--- config.mk ---
export PLATFORM = asap7
export DESIGN_NAME = ram_access_ctrl
export DESIGN_NICKNAME = d
export VERILOG_FILES = /design/src/rtl/ram_ctrl_pkg.sv /design/src/rtl/ram_rr_arb2.sv /design/src/rtl/ram_access_ctrl.sv
export SDC_FILE = /design/constraint.sdc
export NUM_CORES = 1
export LEC_CHECK = 0
export BUFFER_PORTS_ARGS = -buffer_cell BUFx2_ASAP7_75t_R
export CAP_MARGIN = 10
export CORE_UTILIZATION = 58
export CORNER = BC
export CTS_BUF_LIST = BUFx8_ASAP7_75t_R
export DETAILED_ROUTE_END_ITERATION = 16
export GPL_ROUTABILITY_DRIVEN = 0
export PLACE_DENSITY = 0.87
export REMOVE_ABC_BUFFERS = 1
export SKIP_LAST_GASP = 1
export SLEW_MARGIN = 0
export SYNTH_ARGS = -nofsm -noshare
export SYNTH_HDL_FRONTEND = slang
export SYNTH_SLANG_ARGS = --single-unit
export TNS_END_PERCENT = 10
--- constraint.sdc ---
# times in ps, capacitances in fF
create_clock -name clk -period 255 [get_ports clk]
set_input_delay 12.75 -clock clk [delete_from_list [all_inputs] [get_ports clk]]
set_output_delay 12.75 -clock clk [all_outputs]
set_load 5 [all_outputs]
--- src/rtl/ram_ctrl_pkg.sv ---
// Shared opcodes, widths and FSM encoding for the command-RAM access controller.
package ram_ctrl_pkg;

  localparam int CMD_W  = 10;
  localparam int DATA_W = 8;

  localparam logic [1:0] OP_WR_ADDR = 2'b00;
  localparam logic [1:0] OP_WR_DATA = 2'b01;
  localparam logic [1:0] OP_RD_ADDR = 2'b10;
  localparam logic [1:0] OP_RD_DATA = 2'b11;

  typedef enum logic [2:0] {
    ST_IDLE    = 3'd0,
    ST_WR_ADDR = 3'd1,
    ST_WR_DATA = 3'd2,
    ST_RD_ADDR = 3'd3,
    ST_RD_CMD  = 3'd4,
    ST_RD_WAIT = 3'd5,
    ST_DONE    = 3'd6
  } state_t;

  function automatic logic [CMD_W-1:0] cmd_word(input logic [1:0] op,
                                                input logic [DATA_W-1:0] payload);
    return {op, payload};
  endfunction

endpackage

--- src/rtl/ram_rr_arb2.sv ---
// Two-way round-robin arbiter; 'last' remembers the most recent winner.
module ram_rr_arb2 (
  input  logic       clk,
  input  logic       rst,
  input  logic [1:0] req,
  input  logic       update,
  output logic [1:0] grant
);

  logic last;

  always_comb begin
    grant = req;
    if (req == 2'b11) grant = last ? 2'b01 : 2'b10;
  end

  // Reset to 1 so requester 0 wins the first contested grant.
  always_ff @(posedge clk or posedge rst) begin
    if (rst) last <= 1'b1;
    else if (update && (grant != 2'b00)) last <= grant[1];
  end

endmodule

--- src/rtl/ram_access_ctrl.sv ---
// Shares the single-port command RAM between two requesters and expands each
// transaction into the RAM opcode sequence.
//
// state    | meaning
// IDLE     | sample req, grant and latch the winner's command
// WR_ADDR  | drive write-address word
// WR_DATA  | drive write-data word
// RD_ADDR  | drive read-address word
// RD_CMD   | drive read-data request word
// RD_WAIT  | wait for ram_tx_valid, bounded by TIMEOUT
// DONE     | done pulse to owner, gnt released on exit
module ram_access_ctrl
  import ram_ctrl_pkg::*;
#(
  parameter int unsigned ADDR_SIZE = 8,
  parameter int unsigned TIMEOUT   = 15
) (
  input  logic                   clk,
  input  logic                   rst,
  input  logic [1:0]             req,
  input  logic [1:0]             we,
  input  logic [2*ADDR_SIZE-1:0] addr,
  input  logic [15:0]            wdata,
  output logic [1:0]             gnt,
  output logic [1:0]             done,
  output logic [DATA_W-1:0]      rdata,
  output logic                   err,
  output logic [CMD_W-1:0]       ram_din,
  output logic                   ram_rx_valid,
  input  logic [DATA_W-1:0]      ram_dout,
  input  logic                   ram_tx_valid
);

  localparam int CNT_W = (TIMEOUT < 1) ? 1 : $clog2(TIMEOUT + 1);

  state_t                 state, state_nxt;
  logic [1:0]             arb_gnt, gnt_nxt, done_nxt;
  logic [DATA_W-1:0]      rdata_nxt, op_wdata, sel_wdata;
  logic                   err_nxt, op_we, sel_we, latch_en, ram_rx_valid_nxt;
  logic [CMD_W-1:0]       ram_din_nxt;
  logic [ADDR_SIZE-1:0]   op_addr, sel_addr;
  logic [CNT_W-1:0]       cnt, cnt_nxt;

  function automatic logic [DATA_W-1:0] pad_addr(input logic [ADDR_SIZE-1:0] a);
    logic [DATA_W-1:0] p;
    p = '0;
    p[ADDR_SIZE-1:0] = a;
    return p;
  endfunction

  ram_rr_arb2 u_arb (
    .clk    (clk),
    .rst    (rst),
    .req    (req),
    .update ((state == ST_IDLE) && (|req)),
    .grant  (arb_gnt)
  );

  assign sel_we    = arb_gnt[1] ? we[1] : we[0];
  assign sel_addr  = arb_gnt[1] ? addr[2*ADDR_SIZE-1:ADDR_SIZE] : addr[ADDR_SIZE-1:0];
  assign sel_wdata = arb_gnt[1] ? wdata[15:8] : wdata[7:0];

  // Outputs are computed for the state being entered, so they are registered
  // yet line up with the state they belong to.
  always_comb begin
    state_nxt        = state;
    gnt_nxt          = gnt;
    done_nxt         = 2'b00;
    rdata_nxt        = rdata;
    err_nxt          = err;
    ram_din_nxt      = '0;
    ram_rx_valid_nxt = 1'b0;
    cnt_nxt          = cnt;
    latch_en         = 1'b0;
    unique case (state)
      ST_IDLE: begin
        if (|req) begin
          latch_en         = 1'b1;
          gnt_nxt          = arb_gnt;
          ram_rx_valid_nxt = 1'b1;
          if (sel_we) begin
            state_nxt   = ST_WR_ADDR;
            ram_din_nxt = cmd_word(OP_WR_ADDR, pad_addr(sel_addr));
          end else begin
            state_nxt   = ST_RD_ADDR;
            ram_din_nxt = cmd_word(OP_RD_ADDR, pad_addr(sel_addr));
          end
        end
      end
      ST_WR_ADDR: begin
        state_nxt        = ST_WR_DATA;
        ram_rx_valid_nxt = 1'b1;
        ram_din_nxt      = cmd_word(OP_WR_DATA, op_wdata);
      end
      ST_WR_DATA: begin
        state_nxt = ST_DONE;
        done_nxt  = gnt;
        err_nxt   = 1'b0;
      end
      ST_RD_ADDR: begin
        state_nxt        = ST_RD_CMD;
        ram_rx_valid_nxt = 1'b1;
        ram_din_nxt      = cmd_word(OP_RD_DATA, 8'h00);
      end
      ST_RD_CMD: begin
        state_nxt = ST_RD_WAIT;
        cnt_nxt   = CNT_W'(TIMEOUT);
      end
      ST_RD_WAIT: begin
        // Data arriving on the terminal count still wins over the timeout.
        if (ram_tx_valid) begin
          state_nxt = ST_DONE;
          done_nxt  = gnt;
          rdata_nxt = ram_dout;
          err_nxt   = 1'b0;
        end else if (cnt == '0) begin
          state_nxt = ST_DONE;
          done_nxt  = gnt;
          rdata_nxt = '0;
          err_nxt   = 1'b1;
        end else begin
          cnt_nxt = cnt - CNT_W'(1);
        end
      end
      ST_DONE: begin
        state_nxt = ST_IDLE;
        gnt_nxt   = 2'b00;
      end
      default: state_nxt = ST_IDLE;
    endcase
  end

  always_ff @(posedge clk or posedge rst) begin
    if (rst) begin
      state        <= ST_IDLE;
      gnt          <= 2'b00;
      done         <= 2'b00;
      rdata        <= '0;
      err          <= 1'b0;
      ram_din      <= '0;
      ram_rx_valid <= 1'b0;
      cnt          <= '0;
      op_we        <= 1'b0;
      op_addr      <= '0;
      op_wdata     <= '0;
    end else begin
      state        <= state_nxt;
      gnt          <= gnt_nxt;
      done         <= done_nxt;
      rdata        <= rdata_nxt;
      err          <= err_nxt;
      ram_din      <= ram_din_nxt;
      ram_rx_valid <= ram_rx_valid_nxt;
      cnt          <= cnt_nxt;
      if (latch_en) begin
        op_we    <= sel_we;
        op_addr  <= sel_addr;
        op_wdata <= sel_wdata;
      end
    end
  end

endmodule

==> tab_implementation.tex, run 1 <==
\begin{tabular}{lr}
\hline
Metric & Value \\
\hline
\multicolumn{2}{l}{\textbf{Timing}} \\
\quad Final Critical Period & 192 ps \\
\quad Hold Slack & -0.876 ps \\
\quad Max-slew violation count & 0 \\
\quad Final count of hold timing violations & 2 \\
\quad Setup-violating endpoint count in the final report & 0 \\
\quad Final clock period utilization by the worst path & 0.753 \\
\quad Peak clock frequency supported by timing & 5.21 GHz \\
\quad Accumulated negative setup slack & 0 ps \\
\quad Final clock skew & 1.61 ps \\
\quad Relative slew slack & 0.582 \\
\quad RSZ-0062 raised after global routing & no \\
\quad Least-Margin Pin Slew & 134 ps \\
\quad Min setup slack post-route & 63.0 ps \\
\multicolumn{2}{l}{\textbf{Route}} \\
\quad Routed wire length on M4 & 64 um \\
\quad Detailed-routed wire length on M3 & 327 um \\
\quad Post-detailed-route wirelength per cell & 1.71 um \\
\quad Number of optimization iterations in the first detailed-route pass & 4 \\
\quad Routed Antenna Nets & 0 \\
\quad DRC & 0 \\
\quad Initial DRC count & 89 \\
\quad Via-per-instance ratio & 6.45 \\
\quad Total number of vias & 2475 \\
\quad Final wirelength & 655 um \\
\quad Total routed wire length on the M2 layer & 218 um \\
\multicolumn{2}{l}{\textbf{Pwr}} \\
\quad Switching share of total power & 0.405 \\
\quad Switching power & 0.481 mW \\
\quad Reported leakage power & 17.8 nW \\
\quad Internal cell power & 0.706 mW \\
\quad Largest vdd supply drop & 7.55 mV \\
\quad Part of the power in combinational logic & 0.475 \\
\quad Relative contribution of the clock network to total power & 0.158 \\
\quad Pwr/cell area & 29400 nW/um2 \\
\quad Reg power frac & 0.366 \\
\multicolumn{2}{l}{\textbf{Global routing}} \\
\quad Pin count of the biggest net entering global routing & 25 \\
\quad Wire length of the first global-routing pass & 1060 um \\
\quad Number of global-route vias before repair & 2373 \\
\quad Remaining Overflow, GRT & 0 \\
\quad Overall fraction of global-route tracks in use & 0.0967 \\
\multicolumn{2}{l}{\textbf{Floorplan}} \\
\quad Top Ports & 71 \\
\quad Rows & 26 \\
\quad Die height & 9.26 um \\
\quad Core region area & 50.4 um2 \\
\quad Chip Width & 9.26 um \\
\quad Floorplan die area & 85.7 um2 \\
\quad Initial Util & 0.606 \\
\multicolumn{2}{l}{\textbf{Synthesis}} \\
\quad Synthesized cell area & 30.6 um2 \\
\quad Mean instance size in the synthesized netlist & 0.147 um2 \\
\quad Top cells by count, synth & 44 x INVx1, 40 x DFFASRHQNx1, 22 x OA211x2, 17 x AO32x1, 13 x AO21x1 \\
\quad Number of library cell types mapped by synthesis & 27 \\
\quad Async SR Flop Fraction & 1.00 \\
\quad Synthesis warning total & 1 \\
\quad Count leader, synth & INVx1 \\
\quad Cell types occupying the most area after synthesis & DFFASRHQNx1 50\%, OA211x2 8.4\%, AO32x1 6.5\% \\
\quad Post-synthesis sequential area ratio & 0.496 \\
\quad Dominant cell type by area after synthesis & DFFASRHQNx1 \\
\quad Register bit count reported by yosys & 40 \\
\quad Post-synth top flop & DFFASRHQNx1 \\
\quad Synth top area share & 0.496 \\
\quad Instance count of the mapped netlist & 208 \\
\multicolumn{2}{l}{\textbf{Placement}} \\
\quad Post-detailed-placement half-perimeter wirelength & 476 um \\
\quad Post-Place Worst Slack & 66.8 ps \\
\quad I/O Buffers & 70 \\
\multicolumn{2}{l}{\textbf{CTS}} \\
\quad Number of sinks driven by the clock tree & 40 \\
\quad CTS H-Tree Depth & 2 \\
\quad Clock buffer depth & 2 \\
\quad Clock tree from TritonCTS & built \\
\quad Cell chosen for the clock root & BUFx8 \\
\quad Clock transition at path regs & 12 ps \\
\quad Total clock buffers created by CTS & 5 \\
\quad Clock insertion delay at the later pin of the skew report & 36 ps \\
\multicolumn{2}{l}{\textbf{Status}} \\
\quad Run status & finished, violations left \\
\quad Violated checks & negative hold slack \\
\multicolumn{2}{l}{\textbf{Cells and area}} \\
\quad Antenna diodes & 0 \\
\quad Signed area change from the synthesized netlist to the final layout & 32.3\% \\
\quad \# nets final & 378 \\
\quad Fraction of final layout cells sized beyond drive strength 1 & 0.401 \\
\multicolumn{2}{l}{\textbf{Critical path}} \\
\quad Type of origin of the critical path & flop \\
\quad WP data required & 283 ps \\
\quad Highest net fanout along the worst path & 18 \\
\quad Sort of element at the end of the critical path & flop \\
\quad Endpoint arrival time on the critical path & 221 ps \\
\quad Type of the setup path with the least slack & flop to flop \\
\multicolumn{2}{l}{\textbf{Run}} \\
\quad Reported max-cap violation count & 0 \\
\multicolumn{2}{l}{\textbf{Min path}} \\
\quad Worst Hold Class & primary input to async pin \\
\hline
\end{tabular}
## kinds of logic after synthesis
family          count (synthesis)  share of synthesized area
buf+inv                        57                      0.101
compound gates                 77                      0.296
flops                          40                      0.496
simple gates                   32                      0.100
other cells                     1                    0.00143
xor+xnor                        1                    0.00525
## state kept, by name, indices dropped and copies added, names as in the netlist
register,cells
err,1
ram_rx_valid,1
rdata,8
done,2
u_arb.last,1
state,3
ram_din,10
gnt,2
cnt,4
op_wdata,8
## power groups by stage
| stage | sequential, mW | clock (mW) | combinational (mW) |
|---|---|---|---|
| 2_1_floorplan | 0.452 | 0 | 0.404 |
| 3_3_place_gp | 0.437 | 0 | 0.549 |
| 3_5_place_dp | 0.440 | 0 | 0.555 |
| 4_1_cts | 0.435 | 0.189 | 0.562 |
| 5_1_grt | 0.440 | 0.195 | 0.587 |
| 6_report | 0.435 | 0.188 | 0.564 |
## area by class of cell
type                       instances  area, um2
multi-input combinational        110       12.3
tap                               52       1.52
sequential                        40       15.2
fill                             245       9.97
timing repair buffer              89       6.59
tie                               40       1.75
clock inverter                     2      0.117
clock buffer                       6       1.05
inverter                          45       1.98
## per-layer routing
| layer | share of wire | vias up | GRT usage |
|---|---|---|---|
| M1 | - | 936 | - |
| M2 | 0.33 | 1296 | 0.205 |
| M3 | 0.50 | 192 | 0.191 |
| M4 | 0.098 | 51 | 0.0307 |
| M5 | 0.069 | 0 | 0.0493 |
| M6 | 0 | 0 | 0 |
| M7 | 0 | - | 0 |
## layout by cell type, fill, tap and decap left out, drive strengths merged, types with 3 or more instances in the layout
cell type / count
BUF: 95
INV: 47
DFFASRHQN: 40
TIEHI: 40
OA211: 22
AO32: 17
AO21: 13
OR3: 10
AOI21: 9
AOI211: 8
AND2: 6
OAI21: 5
AND3: 5
NOR2: 3
## stage by stage
stage               power, mW  hold WS [ps]  utilization  cells  area [um2]
floorplan               0.856          17.3            -    235        31.2
global placement        0.986          29.7        0.756    360        38.1
detailed placement      0.995          29.9        0.756    360        38.1
CTS                      1.19         0.622        0.802    384        40.4
global route             1.22         0.332        0.802    384        40.4
finish                   1.19        -0.876        0.802    384        40.4
## worst max-delay path, stage by stage (launching register included)
cell and delay (ps):
DFFASRHQNx1 63, AND3x4 31, OAI21x1 49, AOI211x1 28, AOI21x1 11
## final timing paths
kind                             start  cells past startpoint  slack, ps           to
min                                rst                      2       -0.9   ram_din[4]
max reg2reg                   state[1]                      4         63  op_wdata[2]
max                           state[1]                      4         63  op_wdata[2]
min in group clk                 we[0]                      3        0.4   ram_din[9]
min reg2reg                op_wdata[1]                      1         40  op_wdata[1]
max in group asynchronous          rst                      3        185   u_arb.last
## what timing repair did
action                                 CTS  global route
endpoints found under the hold margin   16             0
resized for setup                        0             0
hold buffers                            16             0
setup buffers                            0             0
No activity file was read; power rests on OpenSTA's default activity.
==> run 2: changes to the inputs <==
--- a/config.mk
+++ b/config.mk
@@ -5,14 +5,15 @@
 export SDC_FILE = /design/constraint.sdc
 export NUM_CORES = 1
 export LEC_CHECK = 0
+export ABC_AREA = 1
 export BUFFER_PORTS_ARGS = -buffer_cell BUFx2_ASAP7_75t_R
 export CAP_MARGIN = 10
-export CORE_UTILIZATION = 58
+export CORE_UTILIZATION = 50
 export CORNER = BC
 export CTS_BUF_LIST = BUFx8_ASAP7_75t_R
 export DETAILED_ROUTE_END_ITERATION = 16
 export GPL_ROUTABILITY_DRIVEN = 0
-export PLACE_DENSITY = 0.87
+export PLACE_DENSITY = 0.79
 export REMOVE_ABC_BUFFERS = 1
 export SKIP_LAST_GASP = 1
 export SLEW_MARGIN = 0
==> constraint.sdc (replaced) <==
# times in ps, capacitances in fF
create_clock -name clk -period 160 [get_ports clk]
set_input_delay 8 -clock clk [delete_from_list [all_inputs] [get_ports clk]]
set_output_delay 8 -clock clk [all_outputs]
set_load 5 [all_outputs]
==> tab_implementation.tex, run 2 <==
\begin{tabular}{lr}
\hline
Metric & Value \\
\hline
\multicolumn{2}{l}{\textbf{Cells and area}} \\
\quad \# nets final & 494 \\
\quad Most frequent standard cell in the layout excluding fill and tap cells & BUFx2 \\
\quad Signed area change from the synthesized netlist to the final layout & 41.5\% \\
\quad Biggest registers after layout & ram\_din x10, op\_wdata x8, rdata x8 \\
\quad Highest-count cells in the layout ignoring fill and taps & 124 x BUFx2, 91 x NAND2x1, 47 x INVx1, 40 x DFFASRHQNx1, 40 x TIEHIx1 \\
\quad Number of non-filler instances in the completed layout & 508 \\
\quad Number of flip-flops under the largest register name & 10 \\
\quad Most flops, register & ram\_din \\
\quad Fill cell instance count of the final layout & 363 \\
\quad Final Cell Area & 49.3 um2 \\
\quad Fraction of final layout cells sized beyond drive strength 1 & 0.379 \\
\quad Antenna diodes & 0 \\
\multicolumn{2}{l}{\textbf{Pwr}} \\
\quad Pwr/cell area & 46200 nW/um2 \\
\quad Largest vdd supply drop & 9.35 mV \\
\quad Reported leakage power & 25.1 nW \\
\multicolumn{2}{l}{\textbf{Global routing}} \\
\quad Number of global-route vias before repair & 2786 \\
\quad Wire length of the first global-routing pass & 1170 um \\
\quad Overall fraction of global-route tracks in use & 0.0823 \\
\quad Remaining Overflow, GRT & 0 \\
\quad Pin count of the biggest net entering global routing & 17 \\
\multicolumn{2}{l}{\textbf{Synthesis}} \\
\quad Top cells by count, synth & 91 x NAND2x1, 46 x INVx1, 40 x DFFASRHQNx1, 17 x AO21x1 \\
\quad Number of library cell types mapped by synthesis & 22 \\
\quad Mean instance size in the synthesized netlist & 0.131 um2 \\
\quad Cell types occupying the most area after synthesis & DFFASRHQNx1 44\%, NAND2x1 23\%, INVx1 5.8\% \\
\quad Synthesis warning total & 1 \\
\quad Dominant cell type by area after synthesis & DFFASRHQNx1 \\
\quad Post-synthesis sequential area ratio & 0.435 \\
\quad Synth top area share & 0.435 \\
\quad Async SR Flop Fraction & 1.00 \\
\quad Post-synth top flop & DFFASRHQNx1 \\
\quad Register bit count reported by yosys & 40 \\
\quad Instance count of the mapped netlist & 266 \\
\quad Count leader, synth & NAND2x1 \\
\quad Synthesized cell area & 34.8 um2 \\
\multicolumn{2}{l}{\textbf{Timing}} \\
\quad Final count of hold timing violations & 0 \\
\quad Max-slew violation count & 0 \\
\quad Min setup slack post-route & 3.02 ps \\
\quad Final clock period utilization by the worst path & 0.981 \\
\quad Hold Slack & 3.62 ps \\
\quad Final clock skew & 1.89 ps \\
\quad Setup-violating endpoint count in the final report & 0 \\
\quad RSZ-0062 raised after global routing & yes \\
\quad Final Critical Period & 157 ps \\
\quad Least-Margin Pin Slew & 79.6 ps \\
\quad Relative slew slack & 0.751 \\
\quad Accumulated negative setup slack & 0 ps \\
\quad Peak clock frequency supported by timing & 6.37 GHz \\
\multicolumn{2}{l}{\textbf{Placement}} \\
\quad \# placed instances & 446 \\
\quad Cell area after placement & 44.3 um2 \\
\quad I/O Buffers & 70 \\
\quad Post-detailed-placement half-perimeter wirelength & 511 um \\
\quad Post-Place Worst Slack & 4.97 ps \\
\multicolumn{2}{l}{\textbf{Status}} \\
\quad Run status & finished clean \\
\multicolumn{2}{l}{\textbf{CTS}} \\
\quad Clock buffer depth & 2 \\
\quad Clock transition at path regs & 12 ps \\
\quad Total clock buffers created by CTS & 5 \\
\quad Clock tree from TritonCTS & built \\
\quad Count of buffers added by post-CTS timing repair for setup & 0 \\
\quad Number of sinks driven by the clock tree & 40 \\
\quad Clock insertion delay at the later pin of the skew report & 36 ps \\
\quad Cell chosen for the clock root & BUFx8 \\
\quad CTS H-Tree Depth & 2 \\
\multicolumn{2}{l}{\textbf{Critical path}} \\
\quad Worst-path cell with the longest stage delay & DFFASRHQNx1 \\
\quad Type of origin of the critical path & flop \\
\quad WP data required & 183 ps \\
\quad Type of the setup path with the least slack & flop to flop \\
\quad Sort of element at the end of the critical path & flop \\
\quad Endpoint arrival time on the critical path & 180 ps \\
\quad Delay of the slowest cell on the worst path & 50 ps \\
\quad Highest net fanout along the worst path & 16 \\
\quad Top cell by count, worst path & NAND2x1 \\
\quad CP cell instances & INVx1, NAND2x1, NAND2x1, BUFx6f, NAND2x1, AO21x1, NAND2x1 \\
\multicolumn{2}{l}{\textbf{Floorplan}} \\
\quad Top Ports & 71 \\
\quad Core region area & 67.4 um2 \\
\quad Floorplan die area & 107 um2 \\
\quad Initial Util & 0.517 \\
\quad Rows & 30 \\
\quad Chip Width & 10.3 um \\
\quad Die height & 10.3 um \\
\multicolumn{2}{l}{\textbf{Route}} \\
\quad Routed Antenna Nets & 0 \\
\quad Via-per-instance ratio & 5.45 \\
\quad Highest Signal Layer & M5 \\
\quad DRC & 0 \\
\quad Final wirelength & 679 um \\
\quad Initial DRC count & 41 \\
\quad Detailed-routed wire length on M3 & 334 um \\
\quad Routed wire length on M4 & 52 um \\
\quad Total number of vias & 2768 \\
\quad Total routed wire length on the M2 layer & 240 um \\
\quad Post-detailed-route wirelength per cell & 1.34 um \\
\quad Number of optimization iterations in the first detailed-route pass & 4 \\
\multicolumn{2}{l}{\textbf{Min path}} \\
\quad Worst Hold Class & primary input to flop \\
\multicolumn{2}{l}{\textbf{Run}} \\
\quad Reported max-cap violation count & 0 \\
\hline
\end{tabular}
==> run 2: cell types whose count changed after synthesis, sizes merged, moves of 6 or more <==
| cell | change |
|---|---|
| NOR2 | +9 |
| AO32 | -17 |
| OR3 | -10 |
| OAI22 | +9 |
| NAND2 | +93 |
| OAI21 | +6 |
| OA211 | -22 |
| AOI211 | -7 |
==> run 2: cells by family (layout without fill, tap and decap cells) <==
| logic type | after synthesis | count (layout) | share of synthesized area |
|---|---|---|---|
| buf+inv | 59 | 202 | 0.0983 |
| flops | 40 | 40 | 0.435 |
| other cells | 1 | 40 | 0.00126 |
| compound gates | 49 | 49 | 0.157 |
| simple gates | 117 | 117 | 0.308 |
==> run 2: final cells by class <==
cell class | count | area (um2) | share of cell area
multi-input cells | 166 | 16.2 | 0.329
clock buffers | 5 | 0.875 | 0.0177
flip-flops and latches | 40 | 15.2 | 0.308
well taps | 60 | 1.75 | 0.0355
repair buffers | 145 | 11.2 | 0.227
clock inverters | 3 | 0.175 | 0.00355
tie cells | 40 | 1.75 | 0.0355
inverters | 49 | 2.19 | 0.0444
==> run 2: final timing paths <==
path	startpoint	endpoint	slack, ps	depth (start not counted)
setup / recovery	u_arb.last	ram_din[1]	3	7
hold / removal	req[1]	state[1]	4	4
setup reg to reg	u_arb.last	ram_din[1]	3	7
hold reg to reg	rdata[0]	rdata[0]	38	1
max in group asynchronous	rst	ram_din[0]	95	5
min in group asynchronous	rst	gnt[0]	11	4
==> run 2: worst max-delay path: cells and delay by family, from the launching register on <==
family	cells	cell delay [ps]
simple gates	4	38
compound gates	1	18
buf+inv	2	32
flops	1	50
==> run 2: metal layers <==
metal / vias to the layer above / GRT usage
M1: 1124 / -
M5: 0 / 0.0441
M4: 51 / 0.0190
M7: - / 0
M2: 1442 / 0.179
M3: 151 / 0.162
M6: 0 / 0
==> run 2: what timing repair did <==
item | in CTS | in global routing
hold buffers | 54 | 0
setup endpoints to repair | 0 | 17
endpoints found under the hold margin | 37 | 0
gates resized for setup | 0 | 1
==> run 2: power breakdown <==
group,internal (mW),total (mW),switching (mW),leakage [nW]
combinational,0.502,1.28,0.780,19.8
clock,0.148,0.279,0.131,0.859
sequential,0.615,0.719,0.104,4.50
==> run 2: metrics by stage <==
stage,util,power (mW)
floorplan,-,1.64
global placement,0.658,1.97
detailed placement,0.658,1.98
CTS,0.732,2.29
global route,0.732,2.36
finish,0.732,2.28
==> run 3: changes to the inputs <==
--- a/config.mk
+++ b/config.mk
@@ -6,14 +6,14 @@
 export NUM_CORES = 1
 export LEC_CHECK = 0
 export ABC_AREA = 1
-export BUFFER_PORTS_ARGS = -buffer_cell BUFx2_ASAP7_75t_R
+export BUFFER_PORTS_ARGS = -buffer_cell BUFx3_ASAP7_75t_R
 export CAP_MARGIN = 10
 export CORE_UTILIZATION = 50
 export CORNER = BC
 export CTS_BUF_LIST = BUFx8_ASAP7_75t_R
 export DETAILED_ROUTE_END_ITERATION = 16
 export GPL_ROUTABILITY_DRIVEN = 0
-export PLACE_DENSITY = 0.79
+export PLACE_DENSITY = 0.77
 export REMOVE_ABC_BUFFERS = 1
 export SKIP_LAST_GASP = 1
 export SLEW_MARGIN = 0
==> tab_implementation.tex, run 3 (synthesized netlist as in run 2, its figures left out) <==
\begin{tabular}{lr}
\hline
Metric & Value \\
\hline
\multicolumn{2}{l}{\textbf{Route}} \\
\quad Via-per-instance ratio & 5.50 \\
\quad Total number of vias & 2796 \\
\quad DRC & 0 \\
\quad Number of optimization iterations in the first detailed-route pass & 3 \\
\quad Initial DRC count & 42 \\
\quad Post-detailed-route wirelength per cell & 1.40 um \\
\quad Routed Antenna Nets & 0 \\
\quad Final wirelength & 713 um \\
\multicolumn{2}{l}{\textbf{Placement}} \\
\quad I/O Buffers & 70 \\
\quad Post-detailed-placement half-perimeter wirelength & 518 um \\
\quad \# placed instances & 443 \\
\multicolumn{2}{l}{\textbf{CTS}} \\
\quad Clock transition at path regs & 13 ps \\
\quad Cell chosen for the clock root & BUFx8 \\
\quad Number of sinks driven by the clock tree & 40 \\
\quad Clock buffer depth & 2 \\
\quad Clock tree from TritonCTS & built \\
\quad CTS H-Tree Depth & 2 \\
\quad Clock insertion delay at the later pin of the skew report & 36 ps \\
\quad Total clock buffers created by CTS & 5 \\
\multicolumn{2}{l}{\textbf{Status}} \\
\quad Run status & finished clean \\
\multicolumn{2}{l}{\textbf{Cells and area}} \\
\quad Fill cell instance count of the final layout & 354 \\
\quad Antenna diodes & 0 \\
\quad Number of non-filler instances in the completed layout & 508 \\
\quad Most flops, register & ram\_din \\
\quad Fraction of final layout cells sized beyond drive strength 1 & 0.382 \\
\quad Biggest registers after layout & ram\_din x10, op\_wdata x8, rdata x8 \\
\quad Highest-count cells in the layout ignoring fill and taps & 91 x NAND2x1, 82 x BUFx3, 55 x BUFx2, 46 x INVx1 \\
\quad Number of flip-flops under the largest register name & 10 \\
\quad \# nets final & 494 \\
\quad Most frequent standard cell in the layout excluding fill and tap cells & NAND2x1 \\
\quad Signed area change from the synthesized netlist to the final layout & 45.2\% \\
\multicolumn{2}{l}{\textbf{Pwr}} \\
\quad Total Power & 2.35 mW \\
\quad Reported leakage power & 27.1 nW \\
\quad Largest vdd supply drop & 11.3 mV \\
\quad Switching power & 1.03 mW \\
\quad Pwr/cell area & 46400 nW/um2 \\
\quad Switching share of total power & 0.438 \\
\quad Relative contribution of the clock network to total power & 0.119 \\
\quad Reg power frac & 0.307 \\
\quad Part of the power in combinational logic & 0.573 \\
\quad Internal cell power & 1.32 mW \\
\multicolumn{2}{l}{\textbf{Critical path}} \\
\quad CP cell instances & INVx1, NAND2x1, NAND2x1, BUFx6f, NAND2x1, AO21x1, NAND2x1 \\
\quad WP data required & 182 ps \\
\quad Highest net fanout along the worst path & 8 \\
\quad Endpoint arrival time on the critical path & 181 ps \\
\quad Sort of element at the end of the critical path & flop \\
\quad Top cell by count, worst path & NAND2x1 \\
\quad Worst-path cell with the longest stage delay & DFFASRHQNx1 \\
\quad Type of origin of the critical path & flop \\
\quad Type of the setup path with the least slack & flop to flop \\
\quad Delay of the slowest cell on the worst path & 50 ps \\
\multicolumn{2}{l}{\textbf{Timing}} \\
\quad Least-Margin Pin Slew & 77.2 ps \\
\quad Setup-violating endpoint count in the final report & 0 \\
\quad Peak clock frequency supported by timing & 6.29 GHz \\
\quad Final clock skew & 2.07 ps \\
\quad RSZ-0062 raised after global routing & yes \\
\quad Final clock period utilization by the worst path & 0.993 \\
\quad Final count of hold timing violations & 0 \\
\quad Relative slew slack & 0.759 \\
\quad Final Critical Period & 159 ps \\
\quad Max-slew violation count & 0 \\
\multicolumn{2}{l}{\textbf{Floorplan}} \\
\quad Rows & 30 \\
\quad Floorplan die area & 107 um2 \\
\quad Core region area & 67.4 um2 \\
\quad Initial Util & 0.517 \\
\quad Top Ports & 71 \\
\quad Chip Width & 10.3 um \\
\quad Die height & 10.3 um \\
\multicolumn{2}{l}{\textbf{Global routing}} \\
\quad Pin count of the biggest net entering global routing & 22 \\
\quad Remaining Overflow, GRT & 0 \\
\quad Global Route M4 Usage & 0.0208 \\
\quad Wire length of the first global-routing pass & 1200 um \\
\quad Overall fraction of global-route tracks in use & 0.0850 \\
\quad Layer with the highest usage & M2 \\
\quad Number of global-route vias before repair & 2822 \\
\quad M2 demand-to-capacity share in global routing & 0.181 \\
\quad M3 Use GR & 0.174 \\
\multicolumn{2}{l}{\textbf{Min path}} \\
\quad Worst Hold Class & primary input to flop \\
\multicolumn{2}{l}{\textbf{Run}} \\
\quad Reported max-cap violation count & 0 \\
\hline
\end{tabular}
[run 3: worst paths after layout]
| path | cells past startpoint | slack (ps) | end | start |
|---|---|---|---|---|
| min in group asynchronous | 4 | 11 | gnt[0] | rst |
| setup / recovery | 7 | 1 | ram_din[2] | u_arb.last |
| hold / removal | 4 | 1 | gnt[0] | req[0] |
| hold reg to reg | 1 | 37 | rdata[5] | rdata[5] |
| setup reg to reg | 7 | 1 | ram_din[2] | u_arb.last |
| max in group asynchronous | 5 | 93 | op_wdata[7] | rst |
[run 3: layout make-up]
cell class / count / area, um2 / area share
clock buffer: 5 / 0.875 / 0.0173
clock inverter: 3 / 0.175 / 0.00346
inverter: 49 / 2.20 / 0.0435
multi-input combinational: 166 / 16.3 / 0.323
sequential: 40 / 15.2 / 0.300
tap: 60 / 1.75 / 0.0346
tie: 40 / 1.75 / 0.0346
timing repair buffer: 145 / 12.3 / 0.244
[run 3: worst max-delay path, delay by kind of cell, from the launching register on]
kind | cells | cell delay (ps)
buffers and inverters | 2 | 31
flip-flops | 1 | 50
AO/OA/AOI/OAI | 1 | 17
AND/OR/NAND/NOR | 4 | 43
[run 3: power groups by stage]
stage          sequential [mW]  combinational (mW)  clock, mW
2_1_floorplan            0.738               0.903          0
3_3_place_gp             0.725                1.29          0
3_5_place_dp             0.729                1.30          0
4_1_cts                  0.720                1.33      0.282
5_1_grt                  0.731                1.41      0.290
6_report                 0.722                1.35      0.280
[run 3: routing by layer]
| layer | part of all wire | wire length, um |
|---|---|---|
| M2 | 0.34 | 244 |
| M3 | 0.51 | 362 |
| M4 | 0.083 | 59 |
| M5 | 0.066 | 47 |
| M6 | 0 | 0 |
| M7 | 0 | 0 |
[run 3: metrics by stage]
stage / area, um2 / hold WS (ps) / utilization / TNS [ps] / setup WS, ps
2_1_floorplan: 35.3 / 12.0 / - / -1056 / -40.5
3_3_place_gp: 45.2 / 23.7 / 0.671 / 0 / 4.85
3_5_place_dp: 45.2 / 23.8 / 0.671 / 0 / 2.34
4_1_cts: 50.2 / 1.34 / 0.746 / 0 / 0.433
5_1_grt: 50.6 / 1.99 / 0.751 / -24.0 / -2.77
6_report: 50.6 / 1.08 / 0.751 / 0 / 1.09
[run 3: timing repair]
action                                 in CTS  in global routing
hold buffers                               55                  0
gates resized for setup                     0                  6
setup buffers                               0                  1
endpoints found under the hold margin      36                  0
setup endpoints to repair                   0                 14
